### config.mk
export PLATFORM = asap7
export DESIGN_NAME = mem_bist_ctrl
export DESIGN_NICKNAME = d
export VERILOG_FILES = /design/src/rtl/mem_bist_pkg.sv /design/src/rtl/mem_bist_chk.sv /design/src/rtl/mem_bist_ctrl.sv
export SDC_FILE = /design/constraint.sdc
export NUM_CORES = 1
export LEC_CHECK = 0
export BUFFER_PORTS_ARGS = -buffer_cell BUFx2_ASAP7_75t_R
export CAP_MARGIN = 20
export CORE_MARGIN = 3
export CORE_UTILIZATION = 49
export CORNER = BC
export CTS_BUF_LIST = BUFx8_ASAP7_75t_R
export CTS_CLUSTER_SIZE = 16
export DETAILED_ROUTE_END_ITERATION = 8
export GPL_ROUTABILITY_DRIVEN = 0
export HOLD_SLACK_MARGIN = 8.0
export PLACE_DENSITY = 0.83
export SYNTH_ARGS = -nofsm -noshare
export SYNTH_HDL_FRONTEND = slang
export SYNTH_SLANG_ARGS = --single-unit
### constraint.sdc
# times in ps, capacitances in fF
create_clock -name clk -period 180 [get_ports clk]
set_input_delay 9 -clock clk [delete_from_list [all_inputs] [get_ports clk]]
set_output_delay 9 -clock clk [all_outputs]
set_load 5 [all_outputs]
### src/rtl/mem_bist_pkg.sv
// Shared types and constants for the memory BIST sequencer.
// States, default widths and march data patterns.
package mem_bist_pkg;

   localparam int DEF_ADDR_W = 5;
   localparam int DEF_DATA_W = 8;
   localparam int DEF_ERR_W  = 8;
   localparam int DEPTH      = 2 ** DEF_ADDR_W;

   typedef enum logic [2:0] {
      IDLE,
      WR0,
      RD0,
      DRN0,
      WRA,
      RDA,
      DRNA,
      DONE
   } bist_state_e;

   typedef enum logic {
      PAT_ZERO,
      PAT_ADDR
   } pat_e;

endpackage

### src/rtl/mem_bist_chk.sv
// Read-data checker: delays expected value/address one cycle,
// compares against memory output, counts errors, captures first fail.
module mem_bist_chk
   import mem_bist_pkg::*;
#(
   parameter int ADDR_W = DEF_ADDR_W,
   parameter int DATA_W = DEF_DATA_W,
   parameter int ERR_W  = DEF_ERR_W
) (
   input  logic              clk,
   input  logic              rst,
   input  logic              clr,
   input  logic              cmp_en,
   input  logic [DATA_W-1:0] exp_data,
   input  logic [ADDR_W-1:0] addr,
   input  logic [DATA_W-1:0] rdata,
   output logic [ERR_W-1:0]  err_count,
   output logic              fail_valid,
   output logic [ADDR_W-1:0] fail_addr,
   output logic [DATA_W-1:0] fail_data
);

   logic              v_q;
   logic [DATA_W-1:0] exp_q;
   logic [ADDR_W-1:0] addr_q;
   logic              miss;

   assign miss = v_q && (rdata != exp_q);

   always_ff @(posedge clk) begin
      if (rst) begin
         v_q        <= 1'b0;
         exp_q      <= '0;
         addr_q     <= '0;
         err_count  <= '0;
         fail_valid <= 1'b0;
         fail_addr  <= '0;
         fail_data  <= '0;
      end else begin
         v_q    <= cmp_en;
         exp_q  <= exp_data;
         addr_q <= addr;
         if (clr) begin
            err_count  <= '0;
            fail_valid <= 1'b0;
            fail_addr  <= '0;
            fail_data  <= '0;
         end else if (miss) begin
            if (err_count != '1)
               err_count <= err_count + 1'b1;
            if (!fail_valid) begin
               fail_valid <= 1'b1;
               fail_addr  <= addr_q;
               fail_data  <= rdata;
            end
         end
      end
   end

endmodule

### src/rtl/mem_bist_ctrl.sv
// BIST sequencer and host/BIST arbiter for a small synchronous RAM.
// Runs zero then data=address march phases; host owns RAM otherwise.
module mem_bist_ctrl
   import mem_bist_pkg::*;
#(
   parameter int ADDR_W = DEF_ADDR_W,
   parameter int DATA_W = DEF_DATA_W,
   parameter int ERR_W  = DEF_ERR_W
) (
   input  logic              clk,
   input  logic              rst,
   input  logic              start,
   input  logic              host_read,
   input  logic              host_write,
   input  logic [ADDR_W-1:0] host_addr,
   input  logic [DATA_W-1:0] host_wdata,
   output logic [DATA_W-1:0] host_rdata,
   output logic              host_gnt,
   output logic              mem_read,
   output logic              mem_write,
   output logic [ADDR_W-1:0] mem_addr,
   output logic [DATA_W-1:0] mem_data_in,
   input  logic [DATA_W-1:0] mem_data_out,
   output logic              busy,
   output logic              done,
   output logic              pass,
   output logic [ERR_W-1:0]  err_count,
   output logic              fail_valid,
   output logic [ADDR_W-1:0] fail_addr,
   output logic [DATA_W-1:0] fail_data
);

   bist_state_e       state, state_n;
   logic [ADDR_W-1:0] addr, addr_n;
   logic [DATA_W-1:0] addr_data;
   logic [DATA_W-1:0] pat_data;
   pat_e              pat;
   logic              last;
   logic              b_read;
   logic              b_write;
   logic              cmp_en;
   logic              clr;

   assign addr_data = DATA_W'(addr);
   assign pat_data  = (pat == PAT_ADDR) ? addr_data : '0;
   assign last      = &addr;

   always_ff @(posedge clk) begin
      if (rst) begin
         state <= IDLE;
         addr  <= '0;
      end else begin
         state <= state_n;
         addr  <= addr_n;
      end
   end

   always_comb begin
      state_n = state;
      addr_n  = addr;
      b_read  = 1'b0;
      b_write = 1'b0;
      cmp_en  = 1'b0;
      clr     = 1'b0;
      pat     = PAT_ZERO;
      unique case (state)
         IDLE, DONE: begin
            if (start) begin
               state_n = WR0;
               addr_n  = '0;
               clr     = 1'b1;
            end
         end
         WR0: begin
            b_write = 1'b1;
            addr_n  = addr + 1'b1;
            if (last) state_n = RD0;
         end
         RD0: begin
            b_read = 1'b1;
            cmp_en = 1'b1;
            addr_n = addr + 1'b1;
            if (last) state_n = DRN0;
         end
         DRN0: state_n = WRA;
         WRA: begin
            pat     = PAT_ADDR;
            b_write = 1'b1;
            addr_n  = addr + 1'b1;
            if (last) state_n = RDA;
         end
         RDA: begin
            pat    = PAT_ADDR;
            b_read = 1'b1;
            cmp_en = 1'b1;
            addr_n = addr + 1'b1;
            if (last) state_n = DRNA;
         end
         DRNA: state_n = DONE;
         default: state_n = IDLE;
      endcase
   end

   assign busy       = (state != IDLE) && (state != DONE);
   assign done       = (state == DONE);
   assign host_gnt   = !busy;
   assign pass       = done && (err_count == '0);
   assign host_rdata = mem_data_out;

   // Host path is purely combinational so host timing matches a bare RAM
   always_comb begin
      if (host_gnt) begin
         mem_read    = host_read;
         mem_write   = host_write;
         mem_addr    = host_addr;
         mem_data_in = host_wdata;
      end else begin
         mem_read    = b_read;
         mem_write   = b_write;
         mem_addr    = addr;
         mem_data_in = pat_data;
      end
   end

   mem_bist_chk #(
      .ADDR_W(ADDR_W),
      .DATA_W(DATA_W),
      .ERR_W (ERR_W)
   ) u_chk (
      .clk       (clk),
      .rst       (rst),
      .clr       (clr),
      .cmp_en    (cmp_en),
      .exp_data  (pat_data),
      .addr      (addr),
      .rdata     (mem_data_out),
      .err_count (err_count),
      .fail_valid(fail_valid),
      .fail_addr (fail_addr),
      .fail_data (fail_data)
   );

endmodule

==> out/results.txt, run 1 <==
status: finished, violations left
failing checks: negative setup slack
Worst Clk Skew: 1.75 ps
first-pass GRT wire length: 1.28 mm
final worst-path cycle share: 111%
Final Critical Period: 200 ps
Worst setup SP type: flip-flop
Post-Synthesis Mean Instance Area: 0.122 um^2
final hold vios: 0
Final Util: 73.3%
Adder-Cell Fraction of Synth Area: 0%
WHS Endpoint: u_chk.fail_data[1]
compound-gate portion of the synthesized area: 25.0%
starting density of the core: 52.4%
share of cells above drive strength 1: 52.7%
chip width: 14.0 um
critical path's top delay family: flip-flops
fmax: 4.99 GHz
GRT M2 Usage: 9.33%
htree depth: 2
PortBufs: 74
Min-Delay Startpoint: mem_data_out[1]
sequential share of the synthesized area: 38.0%
RSZ-0062 raised after global routing: true
diode count: 0
# setup viols final: 19
# Max-Cap Violations: 0
I/O pins: 75
Worst Max-Slew Pin Slew: 47.2 ps
Place WS: -1.61 ps
Die H: 14.0 um
Crit. End Element: primary output
CTS tree: built
Hold WS: 9.60 ps
Post-Synthesis Cell Area: 31.5 um^2
CP max FO: 7
maximum VDD drop: 5.95 mV
Row Count: 28
Remaining DRCs: 0
Worst EP required: 171 ps
fin. max-slew vios: 0
Sink Count: 41
DP Cell Count: 394
CTS max path bufs: 2
largest net degree at the start of global routing: 27
via count: 2,631
reg2reg end: addr[2]
TritonRoute pass-1 iters: 4
Worst EP arrival: 191 ps
main combinational cell family by area after synthesis: compound AO/OA/AOI/OAI gates
Slew headroom: 85.3%
WL/cell: 1.98 um
Buf+Inv Stages, Crit Path: 2
Clk Tree Root Cell: BUFx8
core area: 60.0 um^2
cells on worst reg2reg path: 6
Total Wirelength: 840 um
Yosys reg bits: 41
Hold Crit Class: in2reg
Clock Latency Late Sink: 36 ps
routing usage on M3: 8.56%
Die Area: 196 um^2
Synth async-reset ratio: 0%
Post-DP HPWL: 654 um
Final nets: 393
CTS buffer count: 5
Final ANT Viol Nets: 0
power per cell area: 18,100 nW/um^2
Crit-path slowest cell: DFFHQNx2
vias per cell: 6.21
Main synth FF type: DFFHQNx1
drt initial violations: 47
post-synth cell types: 33
GR M4 Demand/Resource: 5.70%
post-synthesis simple-gate area fraction: 23.5%
reg2reg start: state[1]
final non-filler cell total: 424
post-synthesis xor/xnor area fraction: 2.13%
Overflow after GRT: 0
Worst Slack Setup Final: -20.2 ps
reg-to-reg slack, setup: -5 ps
Top Usage Layer GRT: M2
total track usage: 4.98%
Synth Warn #: 1
Fin Setup TNS: -240 ps
hold depth: 3
synthesized net count: 284
vias in the first global route: 2,470
Setup Crit Path Kind: reg2out
Post-Synthesis Cells: 258
P&R area growth vs syn: 39.7%
CTS clk-pin slew, worst paths: 12 ps
Worst path max stage delay: 51 ps
crit-path cells: AND3x4 -> NOR2x2 -> BUFx6f -> AND2x2 -> AO21x1 -> BUFx3
leakage power: 30.6 nW
==> through the flow <==
stage | total power, W | instance area [um^2]
finish | 0.000795 | 44.0
detailed placement | 0.000487 | 39.6
floorplan | 0.000445 | 31.9
global placement | 0.000486 | 39.6
CTS | 0.000792 | 43.2
global route | 0.000812 | 44.0
==> cell usage in the layout (no fill, tap or decap), types with 2 or more instances in the layout <==
| cell | instances |
|---|---|
| BUFx3 | 35 |
| DFFHQNx2 | 3 |
| BUFx4f | 2 |
| DFFHQNx1 | 38 |
| AO32x1 | 5 |
| XNOR2x1 | 2 |
| OA21x2 | 10 |
| BUFx8 | 7 |
| AND3x1 | 10 |
| BUFx6f | 13 |
| AOI21x1 | 4 |
| AND2x2 | 7 |
| AND5x1 | 2 |
| AO21x1 | 13 |
| OR4x1 | 4 |
| NOR2x1 | 15 |
| INVx1 | 40 |
| OR3x1 | 9 |
| AND2x4 | 4 |
| BUFx2 | 73 |
| OR2x2 | 4 |
| INVx2 | 2 |
| OAI21x1 | 10 |
| OA211x2 | 20 |
| NAND2x1 | 17 |
==> layout make-up <==
cell class | instances | area (um^2)
fill | 289 | 16.1
timing repair buffer | 123 | 10.5
tap | 56 | 1.63
clock buffer | 7 | 1.22
multi-input combinational | 153 | 16.5
clock inverter | 1 | 0.0583
inverter | 43 | 2.01
sequential | 41 | 12.0
==> how the worst max path moves through the flow <==
stage	from	cells after the start	endpoint	slack, ps
floorplan	u_chk.exp_q[0]	6	u_chk.fail_addr[0]	-10
global placement	u_chk.err_count[4]	6	u_chk.err_count[5]	1
detailed placement	state[0]	6	addr[2]	-2
CTS	state[2]	6	mem_data_in[4]	-18
global route	state[2]	6	mem_addr[2]	-25
finish	state[2]	6	mem_addr[3]	-20
==> cells by family after synthesis <==
group	Yosys count
flops	41
compound gates	70
simple gates	79
buf+inv	64
xor+xnor	4
==> worst register-to-register path, stage delays in order (launching register included) <==
cell      delay [ps]
DFFHQNx2          49
BUFx3             20
BUFx6f            17
XNOR2x2           29
OR4x1             26
OA211x2           28
NOR2x1             8
==> power by group <==
group / internal, W / total [W] / switching (W)
combinational: 0.0000751 / 0.000153 / 0.0000776
sequential: 0.000347 / 0.000350 / 0.00000298
clock: 0.000177 / 0.000292 / 0.000115
==> what timing repair did <==
| item | 4_1_cts | 5_1_grt |
|---|---|---|
| hold endpoints to repair | 19 | 0 |
| gates cloned | 0 | 1 |
| setup buffers | 4 | 2 |
| pin swaps | 2 | 3 |
| setup endpoints to repair | 17 | 30 |
| resized for setup | 28 | 15 |
| hold buffers | 15 | 0 |
==> routing by layer <==
metal | part of all wire, % | routed length [um]
M7 | 0 | 0
M4 | 21 | 178
M6 | 0 | 0
M5 | 2.7 | 23
M2 | 34 | 284
M3 | 42 | 354
==> cell usage after synthesis, types with 6 or more instances <==
library cell  number  area (um^2)
AND2x2            11        0.962
AND3x1            11        0.962
AO21x1            14         1.22
AO32x1             6        0.700
BUFx2             17         1.24
DFFHQNx1          41         12.0
INVx1             41         1.79
NAND2x1           17         1.49
NOR2x1            15         1.31
OA211x2           20         2.33
OA21x2            10         1.02
OAI21x1           10         1.17
OR3x1              9        0.787
==> flip-flops by register name, summed over array words and instances, names as in the netlist <==
name	cells
addr	5
state	3
u_chk.addr_q	5
u_chk.err_count	8
u_chk.exp_q	5
u_chk.fail_addr	5
u_chk.fail_data	8
u_chk.fail_valid	1
u_chk.v_q	1
Note: power is estimated with default switching activity, not from simulation.
==> run 2, diff against run 1 <==
- CORE_UTILIZATION: 49 -> 50
- PLACE_DENSITY: 0.83 -> default
- PLACE_DENSITY_LB_ADDON: default -> 0.25
- clock period: 180 -> 220 ps (I/O delays scaled with it)
==> run 2 against run 1 <==
  * The run now ends clean
  * Core utilization shrank 5.8 points
  * Clock skew is 0.24 ps higher
  * Combinational power down 33%
  * Sequential share of layout area rose by 2.5 points
  * Critical path type unchanged
  * Highest routed layer unchanged
==> out/results.txt, run 2 (synthesis results as in run 1) <==
Hold Crit Class: in2reg (unchanged)
sequential cell area: 12.0 um^2 (unchanged)
I/O pins: 75 (unchanged)
Worst Clk Skew: 1.98 ps (was 1.75 ps)
Worst Slack Setup Final: 6.70 ps (was -20.2 ps)
diode count: 0 (unchanged)
Hold WS: 9.01 ps (was 9.60 ps)
leakage power: 25.5 nW (was 30.6 nW)
Total Wirelength: 771 um (was 840 um)
CTS max path bufs: 2 (unchanged)
Row Count: 28 (unchanged)
WL/cell: 1.92 um (was 1.98 um)
Final Critical Period: 213 ps
Worst EP required: 209 ps (was 171 ps)
vias per cell: 6.19 (was 6.21)
Place WS: 23.7 ps (was -1.61 ps)
fin. max-slew vios: 0 (unchanged)
total track usage: 4.78% (was 4.98%)
final worst-path cycle share: 97.0%
footprint of the multi-input gates: 16.0 um^2 (was 16.5 um^2)
crit-path cells: NOR3x2 -> BUFx3 -> AND5x1 -> AND5x1 -> BUFx2 (was AND3x4 -> NOR2x2 -> BUFx6f -> AND2x2 -> AO21x1 -> BUFx3)
CTS buffer count: 5 (unchanged)
drt initial violations: 46 (was 47)
largest net degree at the start of global routing: 27 (unchanged)
CTS tree: built (unchanged)
M2 WL: 271 um (was 284 um)
Buf+Inv Stages, Crit Path: 2 (unchanged)
TritonRoute pass-1 iters: 4 (unchanged)
chip width: 13.9 um (was 14.0 um)
commonest cells after routing, fill and taps aside: 83 x BUFx2, 42 x INVx1, 38 x DFFHQNx1, 20 x OA211x2, 17 x NAND2x1 (was 73 x BUFx2, 40 x INVx1, 38 x DFFHQNx1, 35 x BUFx3, 20 x OA211x2)
Critical Path Most Common Cell: AND5x1
final hold vios: 0 (unchanged)
share of cells above drive strength 1: 47.5% (was 52.7%)
htree depth: 2 (unchanged)
power per cell area: 14,700 nW/um^2 (was 18,100 nW/um^2)
first-pass GRT wire length: 1.20 mm (was 1.28 mm)
fmax: 4.69 GHz
Crit-path slowest cell: DFFHQNx2 (unchanged)
reg-to-reg slack, setup: 19 ps (was -5 ps)
CTS clk-pin slew, worst paths: 12 ps (about the same)
Final ANT Viol Nets: 0 (unchanged)
Worst EP arrival: 202 ps (was 191 ps)
Die Area: 194 um^2 (was 196 um^2)
Final nets: 370 (was 393)
Post-DP HPWL: 616 um (was 654 um)
status: complete, no violations (was finished, violations left)
Setup Crit Path Kind: reg2out (unchanged)
vias in the first global route: 2,314 (was 2,470)
Clock Latency Late Sink: 36 ps (about the same)
top flop regs: u_chk.err_count: 8 flops, u_chk.fail_data: 8 flops (unchanged)
CP max FO: 4 (was 7)
Worst path max stage delay: 51 ps (about the same)
Worst Max-Slew Pin Slew: 62.5 ps (was 47.2 ps)
maximum VDD drop: 3.55 mV (was 5.95 mV)
M4 Wirelength: 162 um (was 178 um)
# Max-Cap Violations: 0 (unchanged)
uppermost layer routed: M5 (unchanged)
M3 routed WL: 298 um (was 354 um)
Sink Count: 41 (unchanged)
starting density of the core: 52.8% (was 52.4%)
Fin Setup TNS: 0 ps (was -240 ps)
fillers: 340 (was 289)
Crit. End Element: primary output (unchanged)
Slew headroom: 80.5% (was 85.3%)
Die H: 13.9 um (was 14.0 um)
core area: 59.6 um^2 (was 60.0 um^2)
PortBufs: 74 (unchanged)
P&R area growth vs syn: 27.8% (was 39.7%)
# setup viols final: 0 (was 19)
RSZ-0062 raised after global routing: false (was true)
Overflow after GRT: 0 (unchanged)
Worst setup SP type: flip-flop (unchanged)
critical path's top delay family: simple AND/OR/NAND/NOR gates (was flip-flops)
Remaining DRCs: 0 (unchanged)
commonest non-fill, non-tap cell in the layout: BUFx2 (unchanged)
Clk Tree Root Cell: BUFx8 (unchanged)
via count: 2,484 (was 2,631)
-- run 2: layout make-up --
class | instances | share of cell area, %
clock buffers | 5 | 2.17
clock inverters | 3 | 0.399
repair buffers | 100 | 19.1
multi-input cells | 153 | 39.7
inverters | 43 | 4.78
well taps | 56 | 4.06
flip-flops and latches | 41 | 29.8
-- run 2: worst min-delay path, stage by stage --
cell	delay, ps
BUFx2	10
BUFx2	23
AOI21x1	9
-- run 2: worst paths after layout --
path                                         start                  to  depth (start not counted)
worst max-delay path                      state[1]                pass                          5
worst min-delay path                           rst            state[0]                          3
worst max register to register            state[1]             addr[0]                          8
worst min register to register  u_chk.err_count[7]  u_chk.err_count[7]                          1
-- run 2: timing repair --
| item | in CTS | in global routing |
|---|---|---|
| hold endpoints to repair | 17 | 0 |
| setup buffers | 5 | 0 |
| endpoints found under the setup margin | 10 | 1 |
| resized for setup | 4 | 2 |
| cloned | 0 | 0 |
| hold buffers | 10 | 0 |
-- run 2: stage by stage --
| step | cell area [um^2] | power (W) | instances | utilization, % |
|---|---|---|---|---|
| after floorplan | 31.5 | 0.000361 | 258 | - |
| after global placement | 37.9 | 0.000390 | 378 | 63.6 |
| after detailed placement | 37.9 | 0.000391 | 378 | 63.6 |
| after CTS | 40.2 | 0.000594 | 401 | 67.4 |
| after global routing | 40.2 | 0.000606 | 401 | 67.5 |
| final | 40.2 | 0.000591 | 401 | 67.5 |
-- run 2: report_power, final --
part / internal, W / switching, W
clock network: 0.000107 / 0.0000947
logic: 0.0000441 / 0.0000581
registers: 0.000284 / 0.00000285
-- run 2: per-layer routing --
metal	global-route usage (%)	vias up
M6	0	0
M2	9.13	1274
M1	-	1036
M3	7.63	143
M7	0	-
M4	5.30	31
M5	1.80	0
==> run 3, diff against run 2 <==
- CORE_ASPECT_RATIO: default -> 0.75
- PLACE_DENSITY: default -> 0.77
- PLACE_DENSITY_LB_ADDON: 0.25 -> default
- SYNTH_HIERARCHICAL: default -> 1
- SYNTH_MINIMUM_KEEP_SIZE: default -> 0
==> run 3 against run 2 <==
  * Clock-buffer cell count increased by 1
  * Clock skew decreased by 0.28 ps
  * Die area increased by 8.3%
  * Synthesized area increased by 14%
  * First-iteration DRC count decreased by 11%
  * Sequential share of layout area decreased by 0.14 points
  * Critical path depth increased by 1
  * Register-to-register slack improved by 2 ps
  * Worst hold slack got worse by 0.33 ps
  * Combinational power increased by 14%
  * Global-route usage increased by 0.22 points
  * Non-clock buffer count decreased by 9
  * Critical endpoint is now mem_read
  * Largest cell class unchanged
==> out/results.txt, run 3 <==
M4 Wirelength: 197 um (was 162 um)
via count: 2,746 (was 2,484)
Worst Slack Setup Final: 3.73 ps (was 6.70 ps)
Die H: 13.3 um (was 13.9 um)
most frequent cells after synthesis: 44 x DFFHQNx1, 38 x INVx1, 25 x AND2x2, 23 x AND3x1, 19 x AO21x1 (was 41 x DFFHQNx1, 41 x INVx1, 20 x OA211x2, 17 x BUFx2, 17 x NAND2x1)
sequential share of the synthesized area: 35.8% (was 38.0%)
Crit. End Element: primary output (unchanged)
# setup viols final: 0 (unchanged)
Row Count: 26 (was 28)
maximum VDD drop: 5.92 mV (was 3.55 mV)
vias per cell: 6.51 (was 6.19)
Worst Clk Skew: 1.70 ps (was 1.98 ps)
largest net degree at the start of global routing: 27 (unchanged)
cells on worst reg2reg path: 7 (was 8)
Post-Synthesis Mean Instance Area: 0.123 um^2 (was 0.122 um^2)
chip width: 15.8 um (was 13.9 um)
final worst-path cycle share: 98.3% (was 97.0%)
fmax: 4.62 GHz (was 4.69 GHz)
switching share of power: 26.0% (was 26.4%)
Setup Crit Path Kind: reg2out (unchanged)
reg2reg start: state[1] (unchanged)
largest cells by area after synthesis: DFFHQNx1 36%, AND2x2 6.1%, AND3x1 5.6% (was DFFHQNx1 38%, OA211x2 7.4%, INVx1 5.7%)
internal power: 0.000486 W (was 0.000435 W)
top flop regs: u_chk/err_count: 8 flops, u_chk/exp_q: 8 flops, u_chk/fail_data: 8 flops (was u_chk.err_count: 8 flops, u_chk.fail_data: 8 flops)
Die Area: 210 um^2 (was 194 um^2)
Final Critical Period: 216 ps (was 213 ps)
share of cells above drive strength 1: 47.0% (was 47.5%)
Combinational Power Share: 17.7% (was 17.3%)
Synth Warn #: 33 (was 1)
Worst setup SP type: flip-flop (unchanged)
Total Wirelength: 886 um (was 771 um)
WHS Endpoint: u_chk/fail_data[5] (was state[0])
diode count: 0 (unchanged)
starting density of the core: 52.5% (was 52.8%)
commonest non-fill, non-tap cell in the layout: BUFx2 (unchanged)
Worst Max-Slew Pin Slew: 65.4 ps (was 62.5 ps)
Final nets: 395 (was 370)
PortBufs: 74 (unchanged)
Reg power frac: 47.1% (was 48.5%)
Post-DP HPWL: 710 um (was 616 um)
Slew headroom: 79.6% (was 80.5%)
status: complete, no violations (unchanged)
core area: 68.2 um^2 (was 59.6 um^2)
P&R area growth vs syn: 21.0% (was 27.8%)
hold depth: 3 (unchanged)
htree depth: 2 (unchanged)
CTS tree: built (unchanged)
CTS clk-pin slew, worst paths: 13 ps (was 12 ps)
CTS max path bufs: 2 (unchanged)
Yosys reg bits: 44 (was 41)
leakage power: 29.2 nW (was 25.5 nW)
Remaining DRCs: 0 (unchanged)
final hold vios: 0 (unchanged)
Clock power frac: 35.2% (was 34.1%)
CP max FO: 13 (was 4)
Fin Setup TNS: 0 ps (unchanged)
Final Total Pwr: 0.000657 W (was 0.000591 W)
drt initial violations: 41 (was 46)
Place WS: 14.9 ps (was 23.7 ps)
top-area cell type share of the netlist area: 35.8% (was 38.0%)
Main synth FF type: DFFHQNx1 (unchanged)
M3 routed WL: 335 um (was 298 um)
WL/cell: 2.10 um (was 1.92 um)
total track usage: 5.00% (was 4.78%)
fillers: 361 (was 340)
I/O pins: 75 (unchanged)
vias in the first global route: 2,611 (was 2,314)
Min-Delay Startpoint: mem_data_out[5] (was rst)
power per cell area: 15,200 nW/um^2 (was 14,700 nW/um^2)
Hold Crit Class: in2reg (unchanged)
reg-to-reg slack, setup: 21 ps (was 19 ps)
Clk Tree Root Cell: BUFx8 (unchanged)
Worst EP required: 209 ps (about the same)
Overflow after GRT: 0 (unchanged)
most common cell in the netlist: DFFHQNx1
Post-Synthesis Cell Area: 35.8 um^2 (was 31.5 um^2)
# Max-Cap Violations: 0 (unchanged)
reg2reg end: u_chk/fail_data[3] (was addr[0])
CTS buffer count: 5 (unchanged)
commonest cells after routing, fill and taps aside: 84 x BUFx2, 42 x DFFHQNx1, 39 x INVx1, 25 x AND2x2, 23 x AND3x1 (was 83 x BUFx2, 42 x INVx1, 38 x DFFHQNx1, 20 x OA211x2, 17 x NAND2x1)
first-pass GRT wire length: 1.34 mm (was 1.20 mm)
Clock Latency Late Sink: 37 ps (was 36 ps)
switching power: 0.000171 W (was 0.000156 W)
Final ANT Viol Nets: 0 (unchanged)
Worst EP arrival: 205 ps (was 202 ps)
Post-Synthesis Cells: 291 (was 258)
Yosys top cell by area: DFFHQNx1 (unchanged)
post-synth cell types: 38 (was 33)
fin. max-slew vios: 0 (unchanged)
Synth async-reset ratio: 0% (unchanged)
Sink Count: 44 (was 41)
M2 WL: 310 um (was 271 um)
TritonRoute pass-1 iters: 4 (unchanged)
## run 3: layout make-up
type                    count  area, um^2  share of cell area, %
inverters                  43        1.97                   4.54
clock inverters             2       0.131                  0.303
well taps                  52        1.52                   3.50
tie cells                   3       0.131                  0.303
clock buffers               6        1.05                   2.42
flip-flops and latches     44        12.9                   29.7
multi-input cells         181        18.7                   43.3
repair buffers             91        6.91                   16.0
## run 3: how the worst max path moves through the flow
stage,start,end,slack (ps)
3_3_place_gp,state[1],u_chk/fail_data[3],19
3_5_place_dp,state[1],u_chk/fail_data[3],15
6_report,state[2],mem_read,4
2_1_floorplan,state[2],u_chk/err_count[4],1
5_1_grt,state[1],mem_data_in[5],-0.05
4_1_cts,state[2],mem_read,3
## run 3: repair_timing
| action | CTS | global route |
|---|---|---|
| hold buffers | 10 | 0 |
| endpoints found under the setup margin | 1 | 12 |
| setup buffers | 0 | 0 |
| hold endpoints to repair | 10 | 0 |
| gates resized for setup | 2 | 4 |
## run 3: kinds of logic (layout without fill, tap and decap cells)
logic type	after synthesis	after routing	share of synthesized area (%)
AND/OR/NAND/NOR	111	111	28.9
buffers and inverters	65	142	12.1
AO/OA/AOI/OAI	60	60	18.6
flip-flops	44	44	35.8
XOR/XNOR	9	9	4.15
adder cells (fa/ha/maj)	1	1	0.366
other	1	3	0.122
## run 3: power groups by stage
stage	clock, W	sequential [W]	combinational, W
global placement	0	0.000319	0.000112
global route	0.000242	0.000309	0.000121
floorplan	0	0.000317	0.0000840
detailed placement	0	0.000319	0.000113
finish	0.000232	0.000309	0.000116
CTS	0.000233	0.000309	0.000117
## run 3: through the flow
stage	util (%)	hold slack [ps]	std cells	cell area [um^2]
2_1_floorplan	-	7.32	293	36.1
3_3_place_gp	60.5	31.5	404	41.3
3_5_place_dp	60.5	31.6	404	41.3
4_1_cts	63.3	8.44	422	43.2
5_1_grt	63.5	8.26	422	43.3
6_report	63.5	8.68	422	43.3
## run 3: worst max-delay path: stages (launching register included)
cell and delay (ps):
DFFHQNx1 49, BUFx4f 26, AND2x2 22, AND2x2 15
AO21x1 17, AO21x1 16, BUFx2 20
## run 3: metal layers
| layer | track usage (%) | vias to the layer above | part of all wire, % |
|---|---|---|---|
| M7 | 0 | - | 0 |
| M6 | 0 | 0 | 0 |
| M5 | 1.77 | 2 | 4.9 |
| M4 | 4.98 | 42 | 22 |
| M3 | 7.81 | 207 | 38 |
| M2 | 10.3 | 1375 | 35 |
| M1 | - | 1120 | - |
